[src/rtl/stream_pkg.sv]
// Shared types and default widths for the dual-lane ready/valid traffic source.
package stream_pkg;

  localparam int DEF_WIDTH = 5;
  localparam int DEF_CNT_W = 8;
  localparam int DEF_GAP_W = 4;

  typedef enum logic [1:0] {IDLE, SEND, GAP, DONE} lane_state_t;

  typedef struct packed {
    logic [DEF_WIDTH-1:0] data;
    logic                 valid;
  } lane_out_t;

endpackage

[src/rtl/stream_source_lane.sv]
// One transmit lane: emits a burst of incrementing words with optional idle gaps,
// honouring backpressure. Valid comes straight from the state register.
module stream_source_lane
  import stream_pkg::*;
#(
  parameter int WIDTH = DEF_WIDTH,
  parameter int CNT_W = DEF_CNT_W,
  parameter int GAP_W = DEF_GAP_W
) (
  input  logic             clk,
  input  logic             srst,
  input  logic             start,
  input  logic [CNT_W-1:0] burst_len,
  input  logic [GAP_W-1:0] gap_len,
  input  logic [WIDTH-1:0] seed,
  input  logic             ready,
  output logic [WIDTH-1:0] data,
  output logic             valid,
  output logic [CNT_W-1:0] sent,
  output lane_state_t      state
);

  lane_state_t      state_reg, state_next;
  logic [WIDTH-1:0] data_reg, data_next;
  logic [CNT_W-1:0] remaining_reg, remaining_next;
  logic [GAP_W-1:0] gap_ld_reg, gap_ld_next;
  logic [GAP_W-1:0] gap_cnt_reg, gap_cnt_next;
  logic [CNT_W-1:0] sent_reg, sent_next;
  logic             handshake;

  assign valid     = (state_reg == SEND);
  assign handshake = valid && ready;

  always_comb begin
    state_next     = state_reg;
    data_next      = data_reg;
    remaining_next = remaining_reg;
    gap_ld_next    = gap_ld_reg;
    gap_cnt_next   = gap_cnt_reg;
    sent_next      = sent_reg;
    case (state_reg)
      IDLE, DONE: begin
        if (start) begin
          data_next      = seed;
          remaining_next = burst_len;
          gap_ld_next    = gap_len;
          sent_next      = '0;
          state_next     = (burst_len != '0) ? SEND : DONE;
        end
      end
      SEND: begin
        // start is deliberately not looked at here: a running burst keeps its length
        if (handshake) begin
          data_next      = data_reg + WIDTH'(1);
          remaining_next = remaining_reg - CNT_W'(1);
          if (sent_reg != '1) sent_next = sent_reg + CNT_W'(1);
          if (remaining_reg == CNT_W'(1)) begin
            state_next = DONE;
          end else if (gap_ld_reg != '0) begin
            state_next   = GAP;
            gap_cnt_next = gap_ld_reg;
          end
        end
      end
      GAP: begin
        gap_cnt_next = gap_cnt_reg - GAP_W'(1);
        if (gap_cnt_reg == GAP_W'(1)) state_next = SEND;
      end
      default: state_next = IDLE;
    endcase
  end

  always_ff @(posedge clk) begin
    if (srst) begin
      state_reg     <= IDLE;
      data_reg      <= '0;
      remaining_reg <= '0;
      gap_ld_reg    <= '0;
      gap_cnt_reg   <= '0;
      sent_reg      <= '0;
    end else begin
      state_reg     <= state_next;
      data_reg      <= data_next;
      remaining_reg <= remaining_next;
      gap_ld_reg    <= gap_ld_next;
      gap_cnt_reg   <= gap_cnt_next;
      sent_reg      <= sent_next;
    end
  end

  assign data  = data_reg;
  assign sent  = sent_reg;
  assign state = state_reg;

endmodule

[src/rtl/dual_stream_source.sv]
// Two independent burst-generating lanes sharing start/length controls;
// busy/done summarise both lane states.
module dual_stream_source
  import stream_pkg::*;
#(
  parameter int WIDTH = DEF_WIDTH,
  parameter int CNT_W = DEF_CNT_W,
  parameter int GAP_W = DEF_GAP_W
) (
  input  logic             CLK,
  input  logic             RESET,
  input  logic             start,
  input  logic [CNT_W-1:0] burst_len,
  input  logic [GAP_W-1:0] gap_len,
  input  logic [WIDTH-1:0] seed_0,
  input  logic [WIDTH-1:0] seed_1,
  output logic [WIDTH-1:0] O_0_data,
  output logic [WIDTH-1:0] O_1_data,
  output logic             O_0_valid,
  output logic             O_1_valid,
  input  logic             O_0_ready,
  input  logic             O_1_ready,
  output logic             busy,
  output logic             done,
  output logic [CNT_W-1:0] sent_0,
  output logic [CNT_W-1:0] sent_1
);

  logic [WIDTH-1:0] seed_arr  [2];
  logic             ready_arr [2];
  logic [WIDTH-1:0] data_arr  [2];
  logic             valid_arr [2];
  logic [CNT_W-1:0] sent_arr  [2];
  lane_state_t      state_arr [2];

  assign seed_arr[0]  = seed_0;
  assign seed_arr[1]  = seed_1;
  assign ready_arr[0] = O_0_ready;
  assign ready_arr[1] = O_1_ready;

  genvar gi;
  generate
    for (gi = 0; gi < 2; gi++) begin : g_lane
      stream_source_lane #(
        .WIDTH(WIDTH),
        .CNT_W(CNT_W),
        .GAP_W(GAP_W)
      ) u_lane (
        .clk      (CLK),
        .srst     (RESET),
        .start    (start),
        .burst_len(burst_len),
        .gap_len  (gap_len),
        .seed     (seed_arr[gi]),
        .ready    (ready_arr[gi]),
        .data     (data_arr[gi]),
        .valid    (valid_arr[gi]),
        .sent     (sent_arr[gi]),
        .state    (state_arr[gi])
      );
    end
  endgenerate

  assign O_0_data  = data_arr[0];
  assign O_1_data  = data_arr[1];
  assign O_0_valid = valid_arr[0];
  assign O_1_valid = valid_arr[1];
  assign sent_0    = sent_arr[0];
  assign sent_1    = sent_arr[1];

  always_comb begin
    busy = (state_arr[0] == SEND) || (state_arr[0] == GAP) ||
           (state_arr[1] == SEND) || (state_arr[1] == GAP);
    done = (state_arr[0] == DONE) && (state_arr[1] == DONE);
  end

endmodule

[config.mk]
export PLATFORM = asap7
export DESIGN_NAME = dual_stream_source
export DESIGN_NICKNAME = d
export VERILOG_FILES = /design/src/rtl/stream_pkg.sv /design/src/rtl/stream_source_lane.sv /design/src/rtl/dual_stream_source.sv
export SDC_FILE = /design/constraint.sdc
export NUM_CORES = 1
export LEC_CHECK = 0
export BUFFER_PORTS_ARGS = -buffer_cell BUFx2_ASAP7_75t_R
export CORE_ASPECT_RATIO = 1.2
export CORE_MARGIN = 0.5
export CORE_UTILIZATION = 60
export CORNER = TC
export DETAILED_ROUTE_END_ITERATION = 16
export PLACE_DENSITY = 0.94
export SYNTH_ARGS = -nofsm -noshare
export SYNTH_HDL_FRONTEND = slang
export SYNTH_HIERARCHICAL = 1
export SYNTH_MINIMUM_KEEP_SIZE = 0
export SYNTH_SLANG_ARGS = --single-unit
[constraint.sdc]
# times in ps, capacitances in fF
create_clock -name CLK -period 695 [get_ports CLK]
set_input_delay 69.5 -clock CLK [delete_from_list [all_inputs] [get_ports CLK]]
set_output_delay 69.5 -clock CLK [all_outputs]
set_load 10 [all_outputs]
## Yosys cells after proc, flatten, opt, wreduce, memory -nomap -nowiden

Cells that the tools add are included.
Widths: inputs -> output; s select.

- Input port bits: 27
- Register bits after elaboration: 62
- Output and inout bits: 30
- Logic and storage cells: 111

- Equal/unequal tests: 26
- Muxes and demuxes: 38
- Add/sub/neg operators: 8
- Reduce and logical (&&, ||, !) cells: 27

Operator list:

| kind | number |
|---|---|
| $mux 8 | 8 |
| $pmux 8 s2 | 4 |
| $mux 4 | 6 |
| $reduce_and 4->1 | 6 |
| $mux 2 | 10 |
| $mux 5 | 4 |
| $ne 2x2->1 const B | 10 |
| $pmux 5 s2 | 2 |
| $add 8x1->8 const B | 2 |
| $eq 8x1->1 const B | 2 |
| $ne 8x8->1 const B | 2 |
| $pmux 4 s2 | 2 |
| $sub 8x1->8 const B | 2 |
| $pmux 2 s3 | 2 |
| $add 5x1->5 const B | 2 |
| $eq 2x2->1 const B | 4 |
| $eq 4x1->1 const B | 2 |
| $reduce_bool 2->1 | 4 |
| $reduce_bool 4->1 | 2 |
| $reduce_bool 8->1 | 1 |
| $sub 4x1->4 const B | 2 |
| $ne 3x3->1 const B | 2 |
| $reduce_and 3->1 | 2 |
| $eq 2x1->1 const B | 2 |
| 6 further kinds | 14 |

## Depth between registers and ports, before layout

Gate-level depths: netlist of the first run.

- Word-level depth: 5
- Mapped depth: 7
- Depth with buffers taken out: 6

## By module

Netlist of the first run, hierarchy kept.

By module, submodules not included:

| module | cells an instance | sequential area each (µm²) | area each (µm²) | instances |
|---|---|---|---|---|
| stream_source_lane at g_lane[1].u_lane | 238 | 9.040 | 28.737 | 1 |
| stream_source_lane at g_lane[0].u_lane | 236 | 9.040 | 28.475 | 1 |
| dual_stream_source | 4 | 0.000 | 0.612 | 1 |

## Worst setup path before layout of the first run

Ideal clock, no wire load.

- Path kind: register to register
- Start: register g_lane[0].u_lane.state_reg[0]
- End: register g_lane[0].u_lane.sent_reg[2]
- Arrival: 268.5 ps
- Cell stages (with the launch flop): 7
- Path buffers: 1
- Path slack: 406.6 ps
- Library setup time: 19.9 ps
- Clock period less this slack: 288.4 ps
- Data required time: 675.1 ps
- Cell sequence: DFFHQNx1 > INVx2 > NAND2x1 > INVx1 > BUFx2 > AND5x1 > OA31x2

- Longest elaborated chain between the ends: 4
- Elaborated cells between the ends (all ways): 11
- Those cells by class: eq/ne (5); mux (1); reduce/logical (5)

RTL lines:

| what | line | source |
|---|---|---|
| start, declared | stream_source_lane.sv:23 | `lane_state_t state_reg, state_next;` |
| start signal, assigned | stream_source_lane.sv:82 | `state_reg <= state_next;` |
| $eq 2x1->1 * | stream_source_lane.sv:31 | `assign valid = (state_reg == SEND);` |
| via O_0_valid | dual_stream_source.sv:19 | `output logic O_0_valid,` |
| $logic_and 1x1->1 | stream_source_lane.sv:32 | `assign handshake = valid && ready;` |
| $ne 2x2->1 (no source line) | n/a |  |
| $reduce_and 4->1 (no source line) | n/a |  |
| end signal, assigned | stream_source_lane.sv:87 | `sent_reg <= sent_next;` |
| end, declared | stream_source_lane.sv:28 | `logic [CNT_W-1:0] sent_reg, sent_next;` |

The timed path passes the listed nets; every way through them passes the cells marked *.
A chain may end at the register's enable or synchronous reset.

## Final worst setup path of the first run

- Start: register g_lane[0].u_lane.state_reg[0]
- End: output port O_0_valid

- Longest elaborated chain between the ends: 1

RTL lines:

| what | line |
|---|---|
| $eq 2x1->1 | stream_source_lane.sv:31 |
| end, declared | dual_stream_source.sv:19 |

Every way passes these cells.

==> results.tsv, run 1 <==
stage	metric	value	unit
worst_setup_path	crit path DAT	461	ps
clocking	CTS H-Tree Depth	3	
pwr	PnR Total Power	0.593	mW
grt	first-pass GRT wire length	1860	um
synthesis	Post-Syn Instances	478	
grt	largest net degree at the start of global routing	39	
worst_setup_path	CP Max Fanout	21	
clocking	Worst-Skew Late Latency	62	ps
finish	synth-to-layout area growth	9.38	%
finish	NumNets Final	543	
sta	Hold Violations, Final	0	
sta	final setup margin	164	ps
clocking	buffer count from post-CTS setup fixing	0	
sta	Slew @ Worst Pin	210	ps
synthesis	synth top area cells	DFFHQNx1 31%, AO21x1 7.1%, OR3x1 5.4%	
floorplanning	Starting Density	61.6	%
route	detailed-route via count	4648	
place	pre-CTS setup slack	243	ps
sta	fin crit period	531	ps
clocking	CTS tree	done	
worst_setup_path	Crit-path slowest cell	DFFHQNx1	
worst_setup_path	nature of the critical path endpoint	primary output	
finish	share of cells above drive strength 1	29.0	%
clocking	Post-CTS Resized	0	
grt	Total GRT Usage	12.2	%
clocking	Clock Sinks	62	
place	placed cells	583	
place	Placed Area	62.0	um^2
route	post-route DRC violation count	0	
sta	setup TNS	0	ps
synthesis	sequential share of the synthesized area	31.3	%
sta	Final period util	76.4	%
place	Port Buffers	56	
clocking	TritonCTS Buffers	9	
synthesis	Synth area leader	DFFHQNx1	
route	routed len/inst	1.90	um
clocking	Post-CTS Hold Fix Bufs	0	
floorplanning	standard-cell rows	39	
grt	vias in the first global route	4271	
finish	final non-filler cell total	598	
worst_setup_path	critical-path cell list	INVx2 > NAND2x1 > INVx1 > BUFx2	
route	DRT M2 WL	392	um
clocking	clock buffer depth	2	
hold_path	HP Class	in2reg	
floorplanning	core area	93.8	um^2
synthesis	Mapped Nets	505	
worst_setup_path	Worst path max stage delay	104	ps
sta	Slew headroom	34.2	%
pwr	PwrDens	9380	nW/um^2
finish	fill count	487	
route	DR vias/cell	7.77	
sta	RSZ-0062 raised after global routing	false	
clocking	Reg clk slew, reported paths	30	ps
sta	max-slew violations	0	
route	antenna-violating nets left	0	
place	DP HPWL	797	um
floorplanning	die span in x	9.96	um
worst_setup_path	CP Launch Type	flop	
sta	final hold slack	38.0	ps
synthesis	Synthesis Warnings	34	
clocking	Root Buffer	BUFx2	
route	initial drt markers	194	
synthesis	register bit total from synthesis	62	
floorplanning	chip height	11.8	um
synthesis	Async SR Flop Fraction	0	%
pwr	leakage dissipation	51.8	nW
route	wire length on M4	103	um
synthesis	Primary FF master, synth	DFFHQNx1	
route	Routed WL	1140	um
floorplanning	die area	117	um^2
synthesis	most common cell in the netlist	DFFHQNx1	
synthesis	unique cell type count in the Yosys netlist	42	
synthesis	Mean Syn Cell Area	0.121	um^2
synthesis	cell area after synthesis	57.8	um^2
place	gpl congestion	0.572	
finish	ANT cells	0	
grt	GRT overflow	0	
floorplanning	I/O pins	57	
sta	setup violators final	0	
sta	clock skew	4.85	ps
route	WL M3	612	um
worst_setup_path	WS Path Type	reg2out	
synthesis	top post-synthesis cells by count	62 x DFFHQNx1, 55 x INVx1, 47 x AO21x1	
synthesis	area share of the largest cell type after synthesis	31.3	%
finish	final core area utilization	67.4	%
job	Max-Cap Viols	0	
worst_setup_path	Crit path required time	626	ps
pwr	maximum VDD drop	2.85	mV
sta	fmax	1.88	GHz
status	status	finished clean	
finish	Final Instance Area	63.2	um^2
route	TritonRoute pass-1 iters	4	
## cell usage in the layout (no fill, tap or decap), types with 18 or more instances in the layout
master and instances:
BUFx2 67, DFFHQNx1 62, INVx1 55, AO21x1 47, OR3x1 36, NAND2x1 29
OA21x2 23, AND3x1 23, OA211x2 21, AOI21x1 18
## routing by layer
layer / vias to the layer above / share of wire (%) / GRT usage [%]
M1: 1808 / - / -
M2: 2483 / 35 / 25.3
M3: 314 / 54 / 27.3
M4: 43 / 9.1 / 3.45
M5: 0 / 2.4 / 2.84
M6: 0 / 0 / 0
M7: - / 0 / 0
## critical path, delay by kind of cell, from the launching register on
kind | cells | cell delay (ps)
DFF | 1 | 104
buffers and inverters | 3 | 200
and+or+nand+nor | 1 | 88
## where the power goes
group,internal (mW),switching [mW],total [mW]
clock,0.0261,0.0363,0.0623
combinational,0.136,0.193,0.329
sequential,0.159,0.0429,0.202
## logic make-up after synthesis
family | synth area share [%]
buffers and inverters | 8.27
flip-flops | 31.3
AO/OA/AOI/OAI | 31.8
AND/OR/NAND/NOR | 27.5
XOR/XNOR | 1.16
## final timing paths
kind	start	end	slack [ps]	cells after the start
setup / recovery	g_lane[0].u_lane/state[0]$_SDFFE_PP0P_	O_0_valid	164	4
hold / removal	gap_len[1]	g_lane[0].u_lane/gap_ld_reg[1]$_SDFFE_PP0P_	38	2
setup reg to reg	g_lane[1].u_lane/state[0]$_SDFFE_PP0P_	g_lane[1].u_lane/gap_ld_reg[3]$_SDFFE_PP0P_	239	6
hold reg to reg	g_lane[0].u_lane/sent[3]$_SDFFE_PP0P_	g_lane[0].u_lane/sent[3]$_SDFFE_PP0P_	60	1
## area by class of cell
class,instances,area [um^2],area share (%)
multi-input combinational,329,35.0,55.3
sequential,62,18.1,28.6
timing repair buffer,56,4.08,6.45
inverter,58,2.58,4.08
tap,78,2.27,3.60
clock buffer,15,1.27,2.01
No activity file was read; power rests on OpenSTA's default activity.
==> run 2: changes to the inputs <==
ABC_AREA = 1   (was unset)
CORE_UTILIZATION = 54   (was 60)
PLACE_DENSITY = 0.89   (was 0.94)
clock period = 440 ps   (was 695 ps; I/O delays follow)
==> results.tsv, run 2 <==
stage	metric	value	unit
status	status	finished clean	
clocking	Clock Sinks	62	
finish	final core area utilization	61.7	%
sta	RSZ-0062 raised after global routing	false	
synthesis	unique cell type count in the Yosys netlist	32	
sta	fmax	2.48	GHz
finish	fill count	609	
pwr	leakage dissipation	58.4	nW
synthesis	synth top area cells	DFFHQNx1 28%, NAND2x1 11%, NOR2x1 10%	
synthesis	Post-Syn Instances	560	
route	wire length on M4	94	um
sta	setup TNS	0	ps
worst_setup_path	nature of the critical path endpoint	primary output	
sta	Slew @ Worst Pin	132	ps
finish	most frequent cells in the layout	83 x NAND2x1, 75 x NOR2x1, 62 x DFFHQNx1, 61 x INVx1, 57 x BUFx2	
clocking	CTS H-Tree Depth	3	
hold_path	HP Class	in2reg	
route	initial drt markers	92	
clocking	Root Buffer	BUFx4	
floorplanning	die area	145	um^2
clocking	Reg clk slew, reported paths	23	ps
sta	setup violators final	0	
synthesis	area share of the largest cell type after synthesis	27.6	%
hold_path	min-delay src	gap_len[2]	
floorplanning	standard-cell rows	44	
worst_setup_path	CP Launch Type	flop	
finish	most common cell after layout, fill and taps aside	NAND2x1	
synthesis	Synth area leader	DFFHQNx1	
clocking	Post-CTS Resized	0	
place	placed cells	690	
worst_setup_path	Worst path max stage delay	76	ps
grt	first-pass GRT wire length	2010	um
finish	share of cells above drive strength 1	26.1	%
pwr	maximum VDD drop	5.83	mV
hold_path	Min-Delay Endpoint	g_lane[1].u_lane/gap_ld_reg[2]$_SDFFE_PP0P_	
place	DP HPWL	897	um
synthesis	Mean Syn Cell Area	0.117	um^2
worst_setup_path	CP Max Fanout	21	
finish	final non-filler cell total	706	
floorplanning	die span in x	11.1	um
synthesis	cell area after synthesis	65.6	um^2
sta	Hold Violations, Final	0	
place	pre-CTS setup slack	89.9	ps
route	DRT M2 WL	412	um
grt	GRT overflow	0	
clocking	Worst-Skew Late Latency	63	ps
worst_setup_path	Reg-to-Reg Start	g_lane[1].u_lane/state[0]$_SDFFE_PP0P_	
route	post-route DRC violation count	0	
worst_setup_path	Crit-path slowest cell	DFFHQNx1	
synthesis	most common cell in the netlist	NAND2x1	
sta	max-slew violations	0	
route	detailed-route via count	4728	
synthesis	Synthesis Warnings	34	
sta	final setup margin	37.2	ps
worst_setup_path	Reg2Reg Setup Slack	80	ps
place	Port Buffers	56	
job	Max-Cap Viols	0	
sta	Slew headroom	58.7	%
route	TritonRoute pass-1 iters	2	
route	routed len/inst	1.69	um
sta	fin crit period	403	ps
grt	Total GRT Usage	10.7	%
route	antenna-violating nets left	0	
finish	ANT cells	0	
synthesis	Primary FF master, synth	DFFHQNx1	
clocking	TritonCTS Buffers	9	
synthesis	top post-synthesis cells by count	83 x NAND2x1, 75 x NOR2x1, 62 x DFFHQNx1	
route	DR top layer	M5	
grt	largest net degree at the start of global routing	22	
floorplanning	core area	119	um^2
clocking	CTS tree	done	
finish	NumNets Final	640	
worst_setup_path	WS Path Type	reg2out	
synthesis	Async SR Flop Fraction	0	%
worst_setup_path	cells on worst reg2reg path	8	
worst_setup_path	crit path DAT	359	ps
pwr	PwrDens	15100	nW/um^2
worst_setup_path	r2r endpoint	g_lane[1].u_lane/state[1]$_SDFFE_PP0P_	
sta	clock skew	4.59	ps
floorplanning	Starting Density	55.3	%
worst_setup_path	critical-path cell list	INVx3 > NAND2x2 > INVx2 > BUFx2	
sta	Final period util	91.5	%
grt	vias in the first global route	4782	
finish	synth-to-layout area growth	11.5	%
place	gpl congestion	0.583	
synthesis	Mapped Nets	587	
route	WL M3	655	um
clocking	Post-CTS Hold Fix Bufs	0	
synthesis	sequential share of the synthesized area	27.6	%
pwr	PnR Total Power	1.11	mW
route	Routed WL	1190	um
floorplanning	I/O pins	57	
synthesis	register bit total from synthesis	62	
route	DR vias/cell	6.70	
floorplanning	chip height	13.1	um
clocking	buffer count from post-CTS setup fixing	0	
hold_path	Hold Path Depth	2	
clocking	clock buffer depth	2	
worst_setup_path	Crit path required time	396	ps
[run 2: cell types whose count changed after synthesis, moves of 9 or more]
cell and change:
OAI21x1 +33, OA211x2 -14, AND2x2 +14, NAND3x1 +9
AND4x1 -15, BUFx2 -15, NAND2x1 +54, OR4x1 -16
AOI21x1 +36, NOR2x1 +63, AND3x1 -17, OR3x1 -34
[run 2: logic make-up (layout without fill, tap and decap cells)]
group	count (synthesis)	count (layout)	synth area share (%)
simple gates	218	218	31.2
compound gates	180	180	30.5
buf+inv	88	146	7.73
flops	62	62	27.6
xor+xnor	12	12	2.98
[run 2: worst max-delay path by stage]
stage / endpoint / cells after the start / start
floorplan: g_lane[1].u_lane/remaining_reg[0]$_SDFFE_PP0P_ / 8 / g_lane[1].u_lane/state[0]$_SDFFE_PP0P_
global placement: g_lane[1].u_lane/state[1]$_SDFFE_PP0P_ / 8 / g_lane[1].u_lane/state[0]$_SDFFE_PP0P_
detailed placement: g_lane[1].u_lane/state[1]$_SDFFE_PP0P_ / 7 / g_lane[1].u_lane/state[1]$_SDFFE_PP0P_
CTS: O_1_valid / 3 / g_lane[1].u_lane/state[1]$_SDFFE_PP0P_
global route: O_1_valid / 4 / g_lane[1].u_lane/state[0]$_SDFFE_PP0P_
finish: O_1_valid / 4 / g_lane[1].u_lane/state[0]$_SDFFE_PP0P_
[run 2: metal layers]
| layer | track usage, % | up-vias |
|---|---|---|
| M3 | 24.3 | 229 |
| M2 | 20.9 | 2541 |
| M4 | 2.90 | 40 |
| M1 | - | 1918 |
| M7 | 0 | - |
| M5 | 2.98 | 0 |
| M6 | 0 | 0 |
[run 2: power by group]
| part | leakage, nW | total [mW] | switching, mW | internal, mW |
|---|---|---|---|---|
| sequential | 13.9 | 0.310 | 0.0575 | 0.253 |
| clock | 3.11 | 0.163 | 0.0665 | 0.0961 |
| combinational | 41.4 | 0.633 | 0.403 | 0.230 |
| total | 58.4 | 1.11 | 0.527 | 0.579 |
[run 2: final cells by class]
| class | instances | area [um^2] | share of cell area (%) |
|---|---|---|---|
| timing repair buffer | 63 | 4.69 | 6.42 |
| sequential | 62 | 18.1 | 24.7 |
| clock buffer | 13 | 2.07 | 2.83 |
| inverter | 67 | 3.09 | 4.22 |
| multi-input combinational | 410 | 42.5 | 58.0 |
| tap | 88 | 2.57 | 3.51 |
| clock inverter | 3 | 0.219 | 0.299 |
[run 2: worst max-delay path: cells and delay by family, from the launching register on]
family | cells | cell delay, ps
AND/OR/NAND/NOR | 1 | 55
buffers and inverters | 3 | 156
flip-flops | 1 | 76
[run 2: metrics by stage]
| step | instance area [um^2] | hold WS, ps |
|---|---|---|
| after floorplan | 65.6 | 51.5 |
| after global placement | 70.9 | 52.7 |
| after detailed placement | 70.9 | 53.2 |
| after CTS | 73.2 | 2.45 |
| after global routing | 73.2 | 0.126 |
| final | 73.2 | 3.67 |
==> run 3: changes to the inputs <==
SYNTH_HIERARCHICAL = unset   (was 1)
SYNTH_MINIMUM_KEEP_SIZE = unset   (was 0)
==> results.tsv, run 3 <==
stage	metric	value	unit
clocking	Root Buffer	BUFx4	
sta	max-slew violations	0	
route	Routed WL	1100	um
grt	vias in the first global route	4530	
sta	setup violators final	0	
clocking	clock buffer depth	2	
finish	NumNets Final	621	
sta	clock skew	3.57	ps
job	Max-Cap Viols	0	
synthesis	unique cell type count in the Yosys netlist	29	
synthesis	Primary FF master, synth	DFFHQNx1	
worst_setup_path	WS Path Type	reg2reg	
route	initial drt markers	75	
place	DP HPWL	846	um
place	Port Buffers	56	
finish	share of cells above drive strength 1	22.4	%
worst_setup_path	r2r endpoint	g_lane[1].u_lane.remaining_reg[1]$_SDFFE_PP0P_	
finish	final core area utilization	61.5	%
synthesis	synth top area cells	DFFHQNx1 29%, AOI21x1 12%, NAND2x1 11%	
sta	RSZ-0062 raised after global routing	false	
finish	synth-to-layout area growth	10.6	%
route	DR vias/cell	6.62	
synthesis	Async SR Flop Fraction	0	%
worst_setup_path	CP Launch Type	flop	
worst_setup_path	Crit path required time	485	ps
place	Placed Area	68.2	um^2
finish	most common cell after layout, fill and taps aside	NAND2x1	
place	gpl congestion	0.533	
route	post-route DRC violation count	0	
synthesis	top post-synthesis cells by count	81 x NAND2x1, 75 x NOR2x1, 69 x INVx1	
sta	Final period util	87.6	%
floorplanning	chip height	12.8	um
route	routed len/inst	1.60	um
route	antenna-violating nets left	0	
route	WL M3	612	um
worst_setup_path	nature of the critical path endpoint	flop	
floorplanning	die span in x	10.9	um
route	DR top layer	M5	
synthesis	Mean Syn Cell Area	0.116	um^2
floorplanning	I/O pins	57	
worst_setup_path	CP Capture Point	g_lane[1].u_lane.remaining_reg[1]$_SDFFE_PP0P_	
finish	most frequent cells in the layout	81 x NAND2x1, 75 x NOR2x1, 69 x INVx1, 63 x AOI21x1, 62 x DFFHQNx1	
floorplanning	standard-cell rows	43	
sta	fmax	2.59	GHz
worst_setup_path	Reg-to-Reg Start	g_lane[1].u_lane.state[1]$_SDFFE_PP0P_	
synthesis	Synth area leader	DFFHQNx1	
sta	Slew headroom	36.7	%
worst_setup_path	cells on worst reg2reg path	7	
worst_setup_path	CP Max Fanout	15	
floorplanning	die area	139	um^2
finish	Final Instance Area	69.7	um^2
worst_setup_path	CP startpoint	g_lane[1].u_lane.state[1]$_SDFFE_PP0P_	
clocking	Clock Sinks	62	
clocking	Post-CTS Resized	0	
clocking	TritonCTS Buffers	9	
synthesis	sequential share of the synthesized area	28.7	%
pwr	leakage dissipation	55.0	nW
synthesis	area share of the largest cell type after synthesis	28.7	%
status	status	finished clean	
floorplanning	core area	113	um^2
route	wire length on M4	81	um
floorplanning	Starting Density	55.6	%
clocking	Worst-Skew Late Latency	62	ps
sta	Slew @ Worst Pin	202	ps
synthesis	Post-Syn Instances	543	
grt	Total GRT Usage	10.3	%
route	detailed-route via count	4535	
sta	Hold Violations, Final	0	
grt	largest net degree at the start of global routing	42	
place	pre-CTS setup slack	64.6	ps
grt	GRT overflow	0	
clocking	Reg clk slew, reported paths	20	ps
grt	first-pass GRT wire length	1900	um
synthesis	Synthesis Warnings	1	
worst_setup_path	Reg2Reg Setup Slack	54	ps
synthesis	cell area after synthesis	63.1	um^2
worst_setup_path	crit path DAT	431	ps
sta	fin crit period	386	ps
synthesis	register bit total from synthesis	62	
clocking	buffer count from post-CTS setup fixing	0	
route	DRT M2 WL	375	um
pwr	maximum VDD drop	6.88	mV
sta	setup TNS	0	ps
sta	final setup margin	54.4	ps
hold_path	HP Class	in2reg	
synthesis	Mapped Nets	570	
clocking	CTS tree	done	
synthesis	most common cell in the netlist	NAND2x1	
clocking	Post-CTS Hold Fix Bufs	0	
finish	ANT cells	0	
route	TritonRoute pass-1 iters	4	
pwr	PwrDens	14700	nW/um^2
clocking	CTS H-Tree Depth	3	
==> run 3: cells by family after synthesis <==
kind of cell,Yosys count,synth area share [%]
buf+inv,94,8.23
compound gates,170,30.1
flops,62,28.7
xor+xnor,13,3.31
simple gates,204,29.7
==> run 3: power by group <==
part | leakage [nW] | total (mW) | internal (mW) | switching (mW)
clock network | 1.76 | 0.116 | 0.0578 | 0.0582
logic | 39.3 | 0.593 | 0.207 | 0.386
registers | 13.9 | 0.317 | 0.253 | 0.0639
total | 55.0 | 1.03 | 0.519 | 0.508
==> run 3: critical path, cell delays in order (launching register included) <==
cell and delay [ps]:
DFFHQNx1 71, INVx2 26, NOR2x1 46, NAND2x1 37, OAI21x1 66, INVx2 70, NOR2x1 28, AOI211x1 17
==> run 3: how the worst min path moves through the flow <==
stage	depth (start not counted)	startpoint	to
2_1_floorplan	1	g_lane[1].u_lane.data[4]$_SDFFE_PP0P_	g_lane[1].u_lane.data[4]$_SDFFE_PP0P_
6_report	3	seed_0[4]	g_lane[0].u_lane.data[4]$_SDFFE_PP0P_
4_1_cts	3	seed_0[4]	g_lane[0].u_lane.data[4]$_SDFFE_PP0P_
5_1_grt	3	seed_0[4]	g_lane[0].u_lane.data[4]$_SDFFE_PP0P_
3_3_place_gp	1	g_lane[1].u_lane.data[4]$_SDFFE_PP0P_	g_lane[1].u_lane.data[4]$_SDFFE_PP0P_
3_5_place_dp	1	g_lane[1].u_lane.data[4]$_SDFFE_PP0P_	g_lane[1].u_lane.data[4]$_SDFFE_PP0P_
==> run 3: routing by layer <==
layer	track usage (%)	up-vias
M1	-	1859
M2	20.8	2410
M3	23.2	225
M4	2.19	41
M5	3.12	0
M6	0	0
M7	0	-
==> run 3: metrics by stage <==
stage,std cells,power [mW],hold WS (ps)
finish,685,1.03,5.20
CTS,685,1.03,4.31
detailed placement,669,0.916,53.5
floorplan,543,0.862,51.5
global placement,669,0.905,52.8
global route,685,1.06,3.16
==> run 3: final cells by class <==
| type | instances | area, um^2 |
|---|---|---|
| multi-input combinational | 387 | 39.8 |
| tap | 86 | 2.51 |
| inverter | 74 | 3.37 |
| sequential | 62 | 18.1 |
| clock buffer | 16 | 1.56 |
| fill | 583 | 43.7 |
| timing repair buffer | 60 | 4.43 |
